**src/rtl/controle_player_pkg.sv**
```systemverilog
// Shared state encoding and track-index wrap helpers for the player controller.
package controle_player_pkg;

  localparam int unsigned ESTADO_W = 2;

  typedef enum logic [ESTADO_W-1:0] {
    ST_STOP  = 2'b00,
    ST_PLAY  = 2'b01,
    ST_PAUSE = 2'b10
  } estado_t;

  // Out-of-range indices fold back into 0..n-1 so the selector can never stick outside it.
  function automatic int unsigned wrap_inc(input int unsigned v, input int unsigned n);
    return (v + 1 >= n) ? 0 : v + 1;
  endfunction

  function automatic int unsigned wrap_dec(input int unsigned v, input int unsigned n);
    return (v == 0 || v >= n) ? n - 1 : v - 1;
  endfunction

endpackage

```
**src/rtl/gera_pulso.sv**
```systemverilog
// Rising-edge detector: two flops, one-cycle pulse on a low-to-high input transition.
module gera_pulso (
  input  logic clk,
  input  logic rst,
  input  logic button,
  output logic pulso
);

  logic q1_q, q2_q;
  logic q1_d, q2_d;

  always_comb begin
    q1_d = button;
    q2_d = q1_q;
  end

  always_ff @(posedge clk) begin
    if (rst) begin
      q1_q <= 1'b0;
      q2_q <= 1'b0;
    end else begin
      q1_q <= q1_d;
      q2_q <= q2_d;
    end
  end

  assign pulso = q1_q & ~q2_q;

endmodule

```
**src/rtl/controle_player.sv**
```systemverilog
// Player control FSM (STOP/PLAY/PAUSE) with track selection and post-reset holdoff.
// Define CONTROLE_AUTO_AVANCO_EN to make end-of-track advance to the next track instead of stopping.
module controle_player
  import controle_player_pkg::*;
#(
  parameter int N_SRC    = 2,
  parameter int N_FAIXAS = 4,
  parameter int HOLDOFF  = 255,
  localparam int SEL_W   = (N_FAIXAS > 1) ? $clog2(N_FAIXAS) : 1
) (
  input  logic             clk_placa,
  input  logic             rst,
  input  logic [N_SRC-1:0] stop_in,
  input  logic [N_SRC-1:0] play_in,
  input  logic [N_SRC-1:0] next_in,
  input  logic [N_SRC-1:0] prev_in,
  input  logic             fim_faixa,
  output logic             stop_out,
  output logic             play_out,
  output logic [SEL_W-1:0] sel_out,
  output logic [1:0]       estado_out,
  output logic             troca_out,
  output logic             pronto
);

  localparam int N_DET = 4 * N_SRC + 1;
  localparam int HO_W  = $clog2(HOLDOFF + 1);

  logic [N_DET-1:0] raw, pulso;
  logic stop_p, play_p, next_p, prev_p, fim_p;

  assign raw = {fim_faixa, prev_in, next_in, play_in, stop_in};

  for (genvar gi = 0; gi < N_DET; gi++) begin : g_det
    gera_pulso u_det (
      .clk    (clk_placa),
      .rst    (rst),
      .button (raw[gi]),
      .pulso  (pulso[gi])
    );
  end

  assign stop_p = |pulso[0       +: N_SRC];
  assign play_p = |pulso[N_SRC   +: N_SRC];
  assign next_p = |pulso[2*N_SRC +: N_SRC];
  assign prev_p = |pulso[3*N_SRC +: N_SRC];
  assign fim_p  = pulso[4*N_SRC];

  estado_t          estado_q, estado_d;
  logic [SEL_W-1:0] sel_q, sel_d;
  logic             troca_q, troca_d;
  logic             stop_q, stop_d;
  logic             play_q, play_d;
  logic [HO_W-1:0]  cnt_q, cnt_d;
  logic             pronto_q, pronto_d;
  logic [SEL_W-1:0] sel_inc, sel_dec;

  assign sel_inc = SEL_W'(wrap_inc(32'(sel_q), N_FAIXAS));
  assign sel_dec = SEL_W'(wrap_dec(32'(sel_q), N_FAIXAS));

  always_comb begin
    cnt_d    = (cnt_q == HO_W'(HOLDOFF)) ? cnt_q : cnt_q + 1'b1;
    pronto_d = (cnt_d == HO_W'(HOLDOFF));
    estado_d = estado_q;
    sel_d    = sel_q;
    troca_d  = 1'b0;

    // Only the highest-priority pending command acts; lower ones are dropped for this cycle.
    if (pronto_q) begin
      if (stop_p) begin
        estado_d = ST_STOP;
      end else if (play_p) begin
        case (estado_q)
          ST_STOP:  estado_d = ST_PLAY;
          ST_PLAY:  estado_d = ST_PAUSE;
          ST_PAUSE: estado_d = ST_PLAY;
          default:  estado_d = ST_STOP;
        endcase
      end else if (next_p | prev_p) begin
        if (next_p ^ prev_p) begin
          sel_d   = next_p ? sel_inc : sel_dec;
          troca_d = 1'b1;
        end
      end else if (fim_p && estado_q == ST_PLAY) begin
`ifdef CONTROLE_AUTO_AVANCO_EN
        sel_d   = sel_inc;
        troca_d = 1'b1;
`else
        estado_d = ST_STOP;
`endif
      end
    end

    case (estado_q)
      ST_STOP, ST_PLAY, ST_PAUSE: ;
      default: estado_d = ST_STOP;
    endcase

    stop_d = (estado_d == ST_STOP);
    play_d = (estado_d == ST_PLAY);
  end

  always_ff @(posedge clk_placa) begin
    if (rst) begin
      estado_q <= ST_STOP;
      sel_q    <= '0;
      troca_q  <= 1'b0;
      stop_q   <= 1'b1;
      play_q   <= 1'b0;
      cnt_q    <= '0;
      pronto_q <= 1'b0;
    end else begin
      estado_q <= estado_d;
      sel_q    <= sel_d;
      troca_q  <= troca_d;
      stop_q   <= stop_d;
      play_q   <= play_d;
      cnt_q    <= cnt_d;
      pronto_q <= pronto_d;
    end
  end

  assign stop_out   = stop_q;
  assign play_out   = play_q;
  assign sel_out    = sel_q;
  assign estado_out = estado_q;
  assign troca_out  = troca_q;
  assign pronto     = pronto_q;

endmodule

```
**config.mk**
```make
export PLATFORM = asap7
export DESIGN_NAME = controle_player
export DESIGN_NICKNAME = d
export VERILOG_FILES = /design/src/rtl/controle_player_pkg.sv /design/src/rtl/gera_pulso.sv /design/src/rtl/controle_player.sv
export SDC_FILE = /design/constraint.sdc
export NUM_CORES = 1
export LEC_CHECK = 0
export BUFFER_PORTS_ARGS = -buffer_cell BUFx2_ASAP7_75t_R
export CORE_ASPECT_RATIO = 0.75
export CORE_MARGIN = 1.5
export CORE_UTILIZATION = 61
export CORNER = TC
export CTS_CLUSTER_DIAMETER = 5
export DETAILED_ROUTE_END_ITERATION = 12
export GPL_TIMING_DRIVEN = 0
export MAX_ROUTING_LAYER = M5
export PLACE_DENSITY = 0.85
export SLEW_MARGIN = 5
export SYNTH_ARGS = -nofsm -noshare
export SYNTH_HDL_FRONTEND = slang
export SYNTH_SLANG_ARGS = --single-unit
```
**constraint.sdc**
```tcl
# times in ps, capacitances in fF
create_clock -name clk_placa -period 445 [get_ports clk_placa]
set_input_delay 44.5 -clock clk_placa [delete_from_list [all_inputs] [get_ports clk_placa]]
set_output_delay 44.5 -clock clk_placa [all_outputs]
set_load 5 [all_outputs]
```
## Yosys cells after proc, flatten, opt, wreduce, memory -nomap -nowiden

Index checks and enable logic that the tools add are counted.

| storage, ports and cells | value |
|---|---|
| flip-flop bits (word level) | 34 |
| bits of input ports | 11 |
| output and inout port bits | 8 |
| word-level logic and storage cells | 82 |

| cells by class | value |
|---|---|
| add/subtract/negate cells | 3 |
| magnitude comparators | 1 |
| equal/unequal tests | 5 |
| multiplexer cells | 12 |
| bitwise operators | 24 |
| reductions and logical operators | 12 |

Operators by type and width:

| kind | number |
|---|---|
| 2-to-1 mux 2 bit | 9 |
| equality test 8 bit (second input constant) | 2 |
| inverter 1 bit | 13 |
| OR reduction 2 bit | 5 |
| AND 1 bit | 9 |
| adder 8 x 1 -> 8 bit (second input constant) | 1 |
| 2-to-1 mux 8 bit | 1 |
| OR reduction 7 bit | 1 |
| zero test 2 bit | 3 |
| AND reduction 5 bit | 1 |
| equality test 2 x 1 -> 1 bit (second input constant) | 2 |
| one-hot mux 2 bit (2 select lines) | 1 |
| adder 2 x 1 -> 3 bit (second input constant) | 1 |
| >= comparator 3 bit (second input constant) | 1 |
| OR reduction 3 bit | 1 |
| equality test 2 bit (second input constant) | 1 |
| subtractor 2 x 1 -> 2 bit (second input constant) | 1 |
| logical AND 1 bit | 1 |
| 2-to-1 mux 1 bit | 1 |
| OR 1 bit | 1 |
| bitwise XOR 1 bit | 1 |

## Logic depth before layout (Yosys ltp)

Gate-level depths: netlist of the first run.

| logic depth | value |
|---|---|
| depth in word-level cells | 10 |
| depth in mapped cells | 5 |
| mapped depth without buffers | 5 |

## Hierarchy

A second synthesis of the first run with hierarchy kept.

| unflattened totals | value |
|---|---|
| cell total of the unflattened synthesis | 159 |
| area, all modules | 21.739 um^2 |

Modules (own cells, without submodules):

| module | times used | cells an instance | area an instance (um^2) | seq. area each (um^2) |
|---|---|---|---|---|
| controle_player | 1 | 96 | 12.028 | 4.374 |
| gera_pulso | 9 | 7 | 1.079 | 0.583 |

## Worst setup path after synthesis of the first run

No wires, ideal clock.

| path | value |
|---|---|
| path type | reg2reg |
| start point | reg cnt_q[0] |
| end point | reg pronto_q, in the netlist pronto |
| setup time | 20.5 ps |
| arrival time | 203.9 ps |
| data required time | 424.5 ps |
| path slack | 220.6 ps |
| stages on the path, launching flop included | 6 |
| path buffers | 0 |
| period minus slack after synthesis | 224.4 ps |
| cell sequence | DFFHQNx1 OR4x1 OR2x6 NOR2x2 AO21x1 AND4x2 |

| on the way | value |
|---|---|
| cells in the longest elaborated chain, start to end | 3 |
| elaborated cells between the ends (all ways) | 4 |
| classes of those cells | 1 x add/sub; 2 x eq/ne; 1 x mux |

Ends and longest elaborated chain:

| item | RTL line | source |
|---|---|---|
| start: declaration | controle_player.sv:54 | `logic [HO_W-1:0] cnt_q, cnt_d;` |
| start signal: assignment | controle_player.sv:118 | `cnt_q <= cnt_d;` |
| adder 8 x 1 -> 8 bit or equality test 8 bit (tied branches) | controle_player.sv:62 | `cnt_d = (cnt_q == HO_W'(HOLDOFF)) ? cnt_q : cnt_q + 1'b1;` |
| 2-to-1 mux 8 bit * | controle_player.sv:62 |  |
| equality test 8 bit * | controle_player.sv:63 | `pronto_d = (cnt_d == HO_W'(HOLDOFF));` |
| end signal: assignment | controle_player.sv:119 | `pronto_q <= pronto_d;` |
| end: declaration | controle_player.sv:55 | `logic pronto_q, pronto_d;` |

Every way passes the cells marked *; elsewhere a longest branch is shown, timed or not.
A chain may end at the register's enable or synchronous reset.

## Worst setup path in the final report of the first run

| path | value |
|---|---|
| start point | reg estado_q[0], in the netlist estado_out[0] |
| end point | out estado_out[0] |

RTL lines:

| item | RTL line | source |
|---|---|---|
| start: declaration | controle_player.sv:49 | `estado_t estado_q, estado_d;` |
| start signal: assignment | controle_player.sv:113 | `estado_q <= estado_d;` |
| end: declaration | controle_player.sv:21 | `output logic [1:0] estado_out,` |

No word-level cell between the ends.

==> impl_metrics.env, run 1 <==
export IMPL_cp_end_kind="output port"
export IMPL_synthesis_area_sq_um=19.9
export IMPL_fmax_mhz=4220
export IMPL_critPathSlowestCell="DFFHQNx1"
export IMPL_numCtsBuffers=5
export IMPL_hold_buffers=0
export IMPL_grt_pass1_vias=1248
export IMPL_worst_slew_pin_slew_ps=58.4
export IMPL_rsz0062_at_grt="false"
export IMPL_synth_seq_area_share_pct=48.5
export IMPL_path_common_cell="BUFx2"
export IMPL_ys_top_cells_by_area="DFFHQNx1 48%, NOR2x1 6.2%, AND2x2 5.3%"
export IMPL_yosysMostFrequentCell="DFFHQNx1"
export IMPL_syn_to_final_growth_pct=14.5
export IMPL_setup_tns_final_ps=0
export IMPL_status="complete, no violations"
export IMPL_cts_setup_buffers=0
export IMPL_setup_violations=0
export IMPL_synth_seq_cells=33
export IMPL_clock_path_buffers=2
export IMPL_hp_start="next_in[0]"
export IMPL_num_antenna_cells=0
export IMPL_cap_violations=0
export IMPL_cp_data_required_time_ps=401
export IMPL_min_period_over_period_pct=53.2
export IMPL_m4_usage_pct=2.63
export IMPL_path_clk_slew_ps=30
export IMPL_die_x_microns=9.59
export IMPL_row_count=17
export IMPL_power_density_nw_per_um2=6950
export IMPL_worstSetupStartpoint="estado_out[0]$_SDFF_PP0_"
export IMPL_yosys_top_cells_count="33 x DFFHQNx1, 22 x INVx1, 14 x NOR2x1, 12 x AND2x2, 8 x OA21x2"
export IMPL_vias=1221
export IMPL_place_gp_congestion=0.564
export IMPL_crit_type="reg -> out"
export IMPL_seq_area_sq_um=9.62
export IMPL_fill_cells=156
export IMPL_syn_nets=154
export IMPL_dpl_cell_area_sq_um=22.2
export IMPL_drt_total_wl_microns=291
export IMPL_clock_sinks=33
export IMPL_layout_min_cycle_time_ps=237
export IMPL_m2_usage_pct=11.6
export IMPL_wl_per_cell_microns=1.43
export IMPL_die_y_microns=7.94
export IMPL_core_area_sq_um=30.0
export IMPL_drive_above_1_share_pct=37.9
export IMPL_syn_avg_cell_area_sq_um=0.139
export IMPL_h_tree_depth=2
export IMPL_start_util_pct=66.2
export IMPL_grt_max_degree=11
export IMPL_first_pass_iters=3
export IMPL_power_frac_comb_pct=11.9
export IMPL_crit_path_start_kind="register"
export IMPL_synth_top_cell_by_area="DFFHQNx1"
export IMPL_multi_input_area_sq_um=8.98
export IMPL_dp_hpwl_microns=232
export IMPL_p_seq_share_pct=59.6
export IMPL_ys_warn_count=1
export IMPL_reg2reg_setup_slack_ps=212
export IMPL_synth_top_area_share_pct=48.5
export IMPL_postSynthCellCount=143
export IMPL_drc=0
export IMPL_clockPowerShare_pct=28.5
export IMPL_stdcell_area_sq_um=22.7
export IMPL_die_area_sq_um=76.1
export IMPL_yosysUniqueCellTypes=29
export IMPL_ctsRootBufferMaster="BUFx2"
export IMPL_top_usage_layer="M2"
export IMPL_reg2reg_from="cnt_q[0]$_SDFF_PP0_"
export IMPL_finalClockSkew_ps=4.55
export IMPL_gr_usage_all_layers_pct=7.12
export IMPL_cp_max_fo=5
export IMPL_cts_resized=0
export IMPL_grt_pass1_wl_microns=514
export IMPL_fin_util_pct=75.8
export IMPL_switching_share_pct=25.0
export IMPL_nets=179
export IMPL_ioPinCount=19
export IMPL_cts_tree="done"
export IMPL_power_switching_w=0.0000396
export IMPL_io_buffers=18
export IMPL_worstPathArrival_ps=192
export IMPL_ir_drop_v=0.00165
export IMPL_maxSlewViolCount=0
export IMPL_synthArstFlopShare_pct=0
export IMPL_slowest_delay_ps=68
export IMPL_m3_usage_pct=10.1
export IMPL_p_int_w=0.000119
export IMPL_vias_per_cell=6.01
export IMPL_synth_flop_cell="DFFHQNx1"
export IMPL_min_path_type="in -> reg"
export IMPL_gr_total_overflow=0
export IMPL_first_iter_violations=13
export IMPL_p_leak_nw=19.4
export IMPL_relSlewSlack_pct=81.8
export IMPL_rr_worst_depth=5
export IMPL_min_path_cells=2
export IMPL_antenna_left=0
export IMPL_hold_violations=0
export IMPL_insertion_delay_ps=51
export IMPL_worstPathCellList="INVx1, BUFx2, BUFx2"
## final cells by class
cell class	instances	share of cell area, %
Buffer	4	1.28
Sequential cell	33	42.3
Clock buffer	8	2.56
Multi-Input combinational cell	84	39.5
Inverter	22	4.23
Tap cell	34	4.36
Timing Repair Buffer	18	5.77
## power by group through the flow
| stage | Combinational, W | Sequential [W] | Clock [W] |
|---|---|---|---|
| detailed placement | 0.0000189 | 0.0000980 | 0 |
| global route | 0.0000197 | 0.0000944 | 0.0000493 |
| CTS | 0.0000189 | 0.0000943 | 0.0000457 |
| floorplan | 0.0000153 | 0.0000975 | 0 |
| global placement | 0.0000185 | 0.0000978 | 0 |
| finish | 0.0000188 | 0.0000943 | 0.0000451 |
## cells by family after synthesis
family,share of synthesized area [%]
AND/OR/NAND/NOR,23.3
flip-flops,48.5
AO/OA/AOI/OAI,18.6
buffers and inverters,6.31
XOR/XNOR,3.23
## worst paths after layout
| kind | endpoint |
|---|---|
| max | estado_out[0] |
| min | g_det[4].u_det.q1_q$_SDFF_PP0_ |
| max reg2reg | pronto$_SDFF_PP0_ |
| min reg2reg | g_det[1].u_det.q2_q$_SDFF_PP0_ |
## sequential cells by signal (all words and copies together), names as in the netlist
register,flops
troca_out,1
cnt_q,8
sel_out,2
g_det.u_det.q2_q,9
estado_out,2
g_det.u_det.q1_q,9
stop_out,1
pronto,1
## per-layer routing
layer | share of wire [%] | wire length [microns]
M7 | 0 | 0
M6 | 0 | 0
M5 | 4.8 | 14
M4 | 6.9 | 20
M3 | 46 | 134
M2 | 42 | 122
## per-stage QoR
stage / std cells / hold slack [ps] / setup slack, ps / total power, W
6_report: 203 / 7.78 / 208 / 0.000158
5_1_grt: 203 / 3.25 / 198 / 0.000163
4_1_cts: 203 / 7.22 / 205 / 0.000159
3_5_place_dp: 195 / 54.1 / 211 / 0.000117
3_3_place_gp: 195 / 54.0 / 213 / 0.000116
2_1_floorplan: 143 / 50.5 / 221 / 0.000113
## placed cells by master (no fill, tap or decap)
master	Yosys	layout
AO21x1	6	6
OR2x6	1	1
AND5x1	2	2
OR3x1	5	5
AOI21x1	3	3
OA31x2	1	1
XOR2x2	3	3
OR4x2	2	2
OR5x1	1	1
OR2x2	2	2
OA22x2	1	1
AO221x1	1	1
AOI22x1	4	4
OA21x2	8	8
NOR2x1	14	14
AOI211x1	1	1
OAI21x1	1	1
OA211x2	1	1
OR4x1	2	2
NOR2x2	1	1
AND4x2	1	1
AND2x2	12	12
AND3x1	6	6
XNOR2x2	1	1
AO32x1	1	1
BUFx2	4	30
DFFHQNx1	33	33
INVx1	22	22
AO22x1	3	3
## critical path, delay by kind of cell, from the launching register on
| family | cells | cell delay [ps] |
|---|---|---|
| buffers and inverters | 3 | 75 |
| flip-flops | 1 | 68 |
Power figures use the tool's default switching activity.
==> inputs of run 2 (changes only) <==
ABC_AREA = 1   (was unset)
CORE_UTILIZATION = 51   (was 61)
PLACE_DENSITY = 0.76   (was 0.85)
clock period = 195 ps   (was 445 ps; I/O delays follow)
==> run 2 against run 1 <==
The run now ends with negative setup slack unresolved. Register-to-register slack got worse by 230 ps. Clock power increased to 3.5 times the previous value. Clock skew decreased by 0.18 ps. First-iteration DRC count decreased by 7.7%. Sequential share of layout area decreased by 7.3 points. Largest power group unchanged.
==> impl_metrics.env, run 2 <==
export IMPL_worstPathCellList="NOR2x2, NAND2x2, NOR2x2, NAND2x2, BUFx3, BUFx6f, AOI21x1"
export IMPL_antenna_left=0
export IMPL_min_period_over_period_pct=108
export IMPL_crit_type="reg -> reg"
export IMPL_synth_top_cell_by_area="DFFHQNx1"
export IMPL_layout_min_cycle_time_ps=210
export IMPL_vias_per_cell=5.33
export IMPL_holdWs_ps=9.78
export IMPL_gr_total_overflow=0
export IMPL_place_gp_congestion=0.556
export IMPL_nets=223
export IMPL_cp_max_fo=5
export IMPL_worstPathArrival_ps=251
export IMPL_numCtsBuffers=5
export IMPL_start_util_pct=54.3
export IMPL_num_antenna_cells=0
export IMPL_cp_data_required_time_ps=236
export IMPL_synth_flop_cell="DFFHQNx1"
export IMPL_first_pass_iters=3
export IMPL_wl_per_cell_microns=1.25
export IMPL_synthesis_area_sq_um=20.0
export IMPL_core_area_sq_um=36.8
export IMPL_ys_warn_count=1
export IMPL_syn_to_final_growth_pct=37.4
export IMPL_syn_nets=155
export IMPL_ys_top_cells_by_area="DFFHQNx1 48%, NOR2x1 7.9%, AND2x2 6.1%"
export IMPL_path_clk_slew_ps=34
export IMPL_ir_drop_v=0.00465
export IMPL_clock_sinks=33
export IMPL_synth_top_area_share_pct=48.1
export IMPL_worst_slack_ps=-15.2
export IMPL_setup_violations=10
export IMPL_layout_common_cells="43 x BUFx2, 33 x DFFHQNx1, 22 x BUFx3, 21 x INVx1, 16 x NOR2x1"
export IMPL_io_buffers=17
export IMPL_postSynthCellCount=144
export IMPL_gr_usage_all_layers_pct=6.57
export IMPL_synthArstFlopShare_pct=0
export IMPL_fmax_mhz=4760
export IMPL_status="finished with violations"
export IMPL_largestRegisters="g_det.u_det.q1_q x9, g_det.u_det.q2_q x9, cnt_q x8"
export IMPL_rsz0062_at_grt="true"
export IMPL_cts_tree="done"
export IMPL_syn_avg_cell_area_sq_um=0.139
export IMPL_hold_violations=0
export IMPL_slowest_delay_ps=68
export IMPL_crit_path_start_kind="register"
export IMPL_worst_slew_pin_slew_ps=61.6
export IMPL_ctsRootBufferMaster="BUFx2"
export IMPL_vias=1337
export IMPL_insertion_delay_ps=52
export IMPL_dp_hpwl_microns=213
export IMPL_grt_pass1_vias=1334
export IMPL_synth_seq_area_share_pct=48.1
export IMPL_die_y_microns=8.43
export IMPL_multi_input_area_sq_um=9.20
export IMPL_numPlacedInstances=199
export IMPL_cp_end_kind="register"
export IMPL_pre_cts_slack_ps=-29.4
export IMPL_fill_cells=177
export IMPL_row_count=19
export IMPL_finalClockSkew_ps=4.37
export IMPL_relSlewSlack_pct=80.8
export IMPL_yosysUniqueCellTypes=21
export IMPL_p_leak_nw=26.3
export IMPL_failed_checks="negative setup slack"
export IMPL_grt_pass1_wl_microns=543
export IMPL_h_tree_depth=2
export IMPL_grt_max_degree=12
export IMPL_yosys_top_cells_count="33 x DFFHQNx1, 22 x INVx1, 18 x NOR2x1, 14 x AND2x2, 8 x AOI21x1"
export IMPL_min_path_type="in -> reg"
export IMPL_seq_area_sq_um=9.62
export IMPL_layout_commonest_cell="BUFx2"
export IMPL_yosysMostFrequentCell="DFFHQNx1"
export IMPL_die_x_microns=10.2
export IMPL_power_density_nw_per_um2=15100
export IMPL_critPathSlowestCell="DFFHQNx1"
export IMPL_ioPinCount=19
export IMPL_drc=0
export IMPL_clock_path_buffers=2
export IMPL_power_w=0.000416
export IMPL_die_area_sq_um=86.2
export IMPL_maxSlewViolCount=0
export IMPL_drive_above_1_share_pct=50.7
export IMPL_drt_total_wl_microns=313
export IMPL_first_iter_violations=12
export IMPL_final_cells=251
export IMPL_cap_violations=0
export IMPL_synth_seq_cells=33
run 2: path summary, 6_finish.rpt:
path	end	slack, ps	from	cells past startpoint
max reg2reg	cnt_q[2]$_SDFF_PP0_	-15	cnt_q[0]$_SDFF_PP0_	7
min	pronto$_SDFF_PP0_	10	rst	4
min reg2reg	g_det[8].u_det.q2_q$_SDFF_PP0_	53	g_det[8].u_det.q1_q$_SDFF_PP0_	1
max	cnt_q[2]$_SDFF_PP0_	-15	cnt_q[0]$_SDFF_PP0_	7
run 2: repair_timing:
action,CTS,global route
resized for setup,2,7
endpoints found under the hold margin,15,0
pin swaps,9,11
setup endpoints to repair,11,12
setup buffers,18,6
hold buffers,21,0
run 2: final cells by class:
type,count,area share [%]
sequential,33,35.0
clock inverter,1,0.265
clock buffer,7,3.34
timing repair buffer,62,18.9
inverter,25,4.19
buffer,3,0.848
multi-input combinational,82,33.5
tap,38,4.03
run 2: per-stage QoR:
step	area [sq um]	TNS [ps]	utilization, %
2_1_floorplan	20.0	-40.1	-
3_3_place_gp	22.4	-93.5	60.7
3_5_place_dp	22.4	-108	60.7
4_1_cts	26.7	-40.5	72.5
5_1_grt	27.5	-156	74.6
6_report	27.5	-76.8	74.6
run 2: critical path: cells and delay by family (launching register included):
| family | cells | cell delay (ps) |
|---|---|---|
| flops | 1 | 68 |
| buf+inv | 2 | 41 |
| simple gates | 4 | 77 |
| compound gates | 1 | 11 |
run 2: routing by layer:
layer	global-route usage, %	vias up	wire [microns]	part of all wire (%)
M1	-	578	-	-
M6	-	0	0	0
M5	1.77	0	8	2.6
M7	-	-	0	0
M3	9.74	40	148	47
M2	10.6	706	134	43
M4	2.51	13	22	7.0
run 2: logic make-up after synthesis:
family | Yosys count | share of synthesized area [%]
compound gates | 27 | 15.8
xor+xnor | 5 | 4.01
buf+inv | 29 | 7.21
flops | 33 | 48.1
simple gates | 50 | 24.9
run 2: power by group:
group          switching (W)  internal (W)  leakage, nW
clock              0.0000720     0.0000882         1.27
combinational      0.0000216     0.0000264         17.7
sequential        0.00000417      0.000204         7.36
==> inputs of run 3 (changes only) <==
SLEW_MARGIN = unset   (was 5)
clock period = 190 ps   (was 195 ps; I/O delays follow)
==> run 3 against run 2 <==
The flow still finishes with violations (negative setup slack). Critical path depth unchanged. Count of clock-buffer cells in the layout unchanged. Setup slack worse by 5.6 ps. Power up 2.6%. Die area unchanged. Sequential power up 3%. Core utilization up 0.32 points. Sequential share of layout area down 0.15 points. Final cell count up 0.40%. Clock skew down 0.28 ps. Clock power up 2%. Sequential cell count unchanged. Critical path type unchanged. Largest power group unchanged. Highest routed layer unchanged.
==> impl_metrics.env, run 3 (synthesis results as in run 2) <==
export IMPL_crit_path_start_kind="register"
export IMPL_relSlewSlack_pct=80.7
export IMPL_failed_checks="negative setup slack"
export IMPL_wl_per_cell_microns=1.25
export IMPL_start_util_pct=54.3
export IMPL_min_path_type="in -> reg"
export IMPL_rsz0062_at_grt="true"
export IMPL_syn_to_final_growth_pct=37.9
export IMPL_reg2reg_setup_slack_ps=-21
export IMPL_drt_total_wl_microns=314
export IMPL_grt_pass1_vias=1336
export IMPL_row_count=19
export IMPL_layout_min_cycle_time_ps=211
export IMPL_cts_tree="done"
export IMPL_ir_drop_v=0.00483
export IMPL_fill_cells=172
export IMPL_antenna_left=0
export IMPL_dr_wl_m3_microns=145
export IMPL_core_area_sq_um=36.8
export IMPL_io_buffers=17
export IMPL_dp_hpwl_microns=213
export IMPL_switching_share_pct=23.5
export IMPL_ctsRootBufferMaster="BUFx2"
export IMPL_p_int_w=0.000327
export IMPL_grt_pass1_wl_microns=543
export IMPL_h_tree_depth=2
export IMPL_cp_data_required_time_ps=231
export IMPL_p_leak_nw=26.6
export IMPL_clock_path_buffers=2
export IMPL_die_y_microns=8.43
export IMPL_seq_area_sq_um=9.62
export IMPL_holdWs_ps=9.29
export IMPL_gr_total_overflow=0
export IMPL_stdcell_area_sq_um=27.6
export IMPL_first_pass_iters=3
export IMPL_grt_max_degree=12
export IMPL_cap_violations=0
export IMPL_worstPathArrival_ps=252
export IMPL_drive_above_1_share_pct=51.4
export IMPL_insertion_delay_ps=52
export IMPL_min_period_over_period_pct=111
export IMPL_place_gp_congestion=0.556
export IMPL_first_iter_violations=8
export IMPL_largestRegisters="g_det.u_det.q1_q x9, g_det.u_det.q2_q x9, cnt_q x8"
export IMPL_power_switching_w=0.000100
export IMPL_crit_type="reg -> reg"
export IMPL_multi_input_area_sq_um=9.20
export IMPL_cp_max_fo=5
export IMPL_finalClockSkew_ps=4.08
export IMPL_hold_violations=0
export IMPL_num_antenna_cells=0
export IMPL_layout_commonest_cell="BUFx2"
export IMPL_drc=0
export IMPL_vias_per_cell=5.36
export IMPL_gr_usage_all_layers_pct=6.57
export IMPL_layout_common_cells="42 x BUFx2, 33 x DFFHQNx1, 24 x BUFx3, 20 x INVx1, 16 x NOR2x1"
export IMPL_power_density_nw_per_um2=15500
export IMPL_fmax_mhz=4740
export IMPL_path_clk_slew_ps=33
export IMPL_vias=1350
export IMPL_cp_end_kind="register"
export IMPL_clock_sinks=33
export IMPL_die_area_sq_um=86.2
export IMPL_ioPinCount=19
export IMPL_worst_slew_pin_slew_ps=61.8
export IMPL_status="finished with violations"
export IMPL_p_seq_share_pct=50.0
export IMPL_worst_slack_ps=-20.8
export IMPL_power_frac_comb_pct=11.6
export IMPL_nets=224
export IMPL_m2Wirelength_microns=138
export IMPL_clockPowerShare_pct=38.5
export IMPL_wl_m4_microns=20
export IMPL_numCtsBuffers=5
export IMPL_setup_violations=11
export IMPL_maxSlewViolCount=0
export IMPL_dpl_cell_area_sq_um=22.4
export IMPL_die_x_microns=10.2
[run 3: cell count changes in the layout (fill, tap and decap cells not counted), sizes merged]
cell and change:
BUF +1
[run 3: path summary, 6_finish.rpt]
kind | startpoint | to | cells after the start
worst max-delay path | cnt_q[0]$_SDFF_PP0_ | cnt_q[2]$_SDFF_PP0_ | 7
worst min-delay path | rst | pronto$_SDFF_PP0_ | 4
worst max register to register | cnt_q[0]$_SDFF_PP0_ | cnt_q[2]$_SDFF_PP0_ | 7
worst min register to register | g_det[8].u_det.q1_q$_SDFF_PP0_ | g_det[8].u_det.q2_q$_SDFF_PP0_ | 1
[run 3: metal layers]
metal / vias to the layer above / part of all wire [%] / GRT usage [%]
M7: - / 0 / -
M6: 0 / 0 / -
M5: 0 / 2.9 / 1.77
M4: 14 / 6.4 / 2.51
M3: 38 / 46 / 9.74
M2: 718 / 44 / 10.6
M1: 580 / - / -
[run 3: power by group through the flow]
stage          clock (W)  sequential [W]  combinational (W)
2_1_floorplan          0        0.000223          0.0000254
3_3_place_gp           0        0.000223          0.0000301
3_5_place_dp           0        0.000223          0.0000305
4_1_cts         0.000164        0.000214          0.0000451
5_1_grt         0.000171        0.000214          0.0000514
6_report        0.000164        0.000214          0.0000494
[run 3: cell type report]
class,count,area share [%]
Clock inverter,1,0.264
Sequential cell,33,34.8
Clock buffer,7,3.33
Inverter,25,4.22
Tap cell,38,4.01
Multi-Input combinational cell,82,33.3
Timing Repair Buffer,63,19.2
Buffer,3,0.845
[run 3: repair_timing]
action	CTS	global route
setup endpoints to repair	13	17
endpoints found under the hold margin	15	0
gates cloned	0	0
pin swaps	10	10
setup buffers	18	7
resized for setup	3	8
hold buffers	21	0
[run 3: worst max-delay path: stages (launching register included)]
cell      delay, ps
DFFHQNx1         68
NOR2x2           23
NAND2x2          19
NOR2x2           17
NAND2x2          18
BUFx3            24
BUFx6f           17
AOI21x1          11
[run 3: stage by stage]
| step | utilization, % | worst slack (ps) | instances | TNS, ps | total power (W) |
|---|---|---|---|---|---|
| after floorplan | - | -20.7 | 144 | -69.2 | 0.000248 |
| after global placement | 60.7 | -32.6 | 199 | -131 | 0.000253 |
| after detailed placement | 60.7 | -34.4 | 199 | -150 | 0.000254 |
| after CTS | 72.5 | -20.0 | 246 | -78.2 | 0.000423 |
| after global routing | 75.0 | -28.3 | 252 | -213 | 0.000436 |
| final | 75.0 | -20.8 | 252 | -127 | 0.000427 |
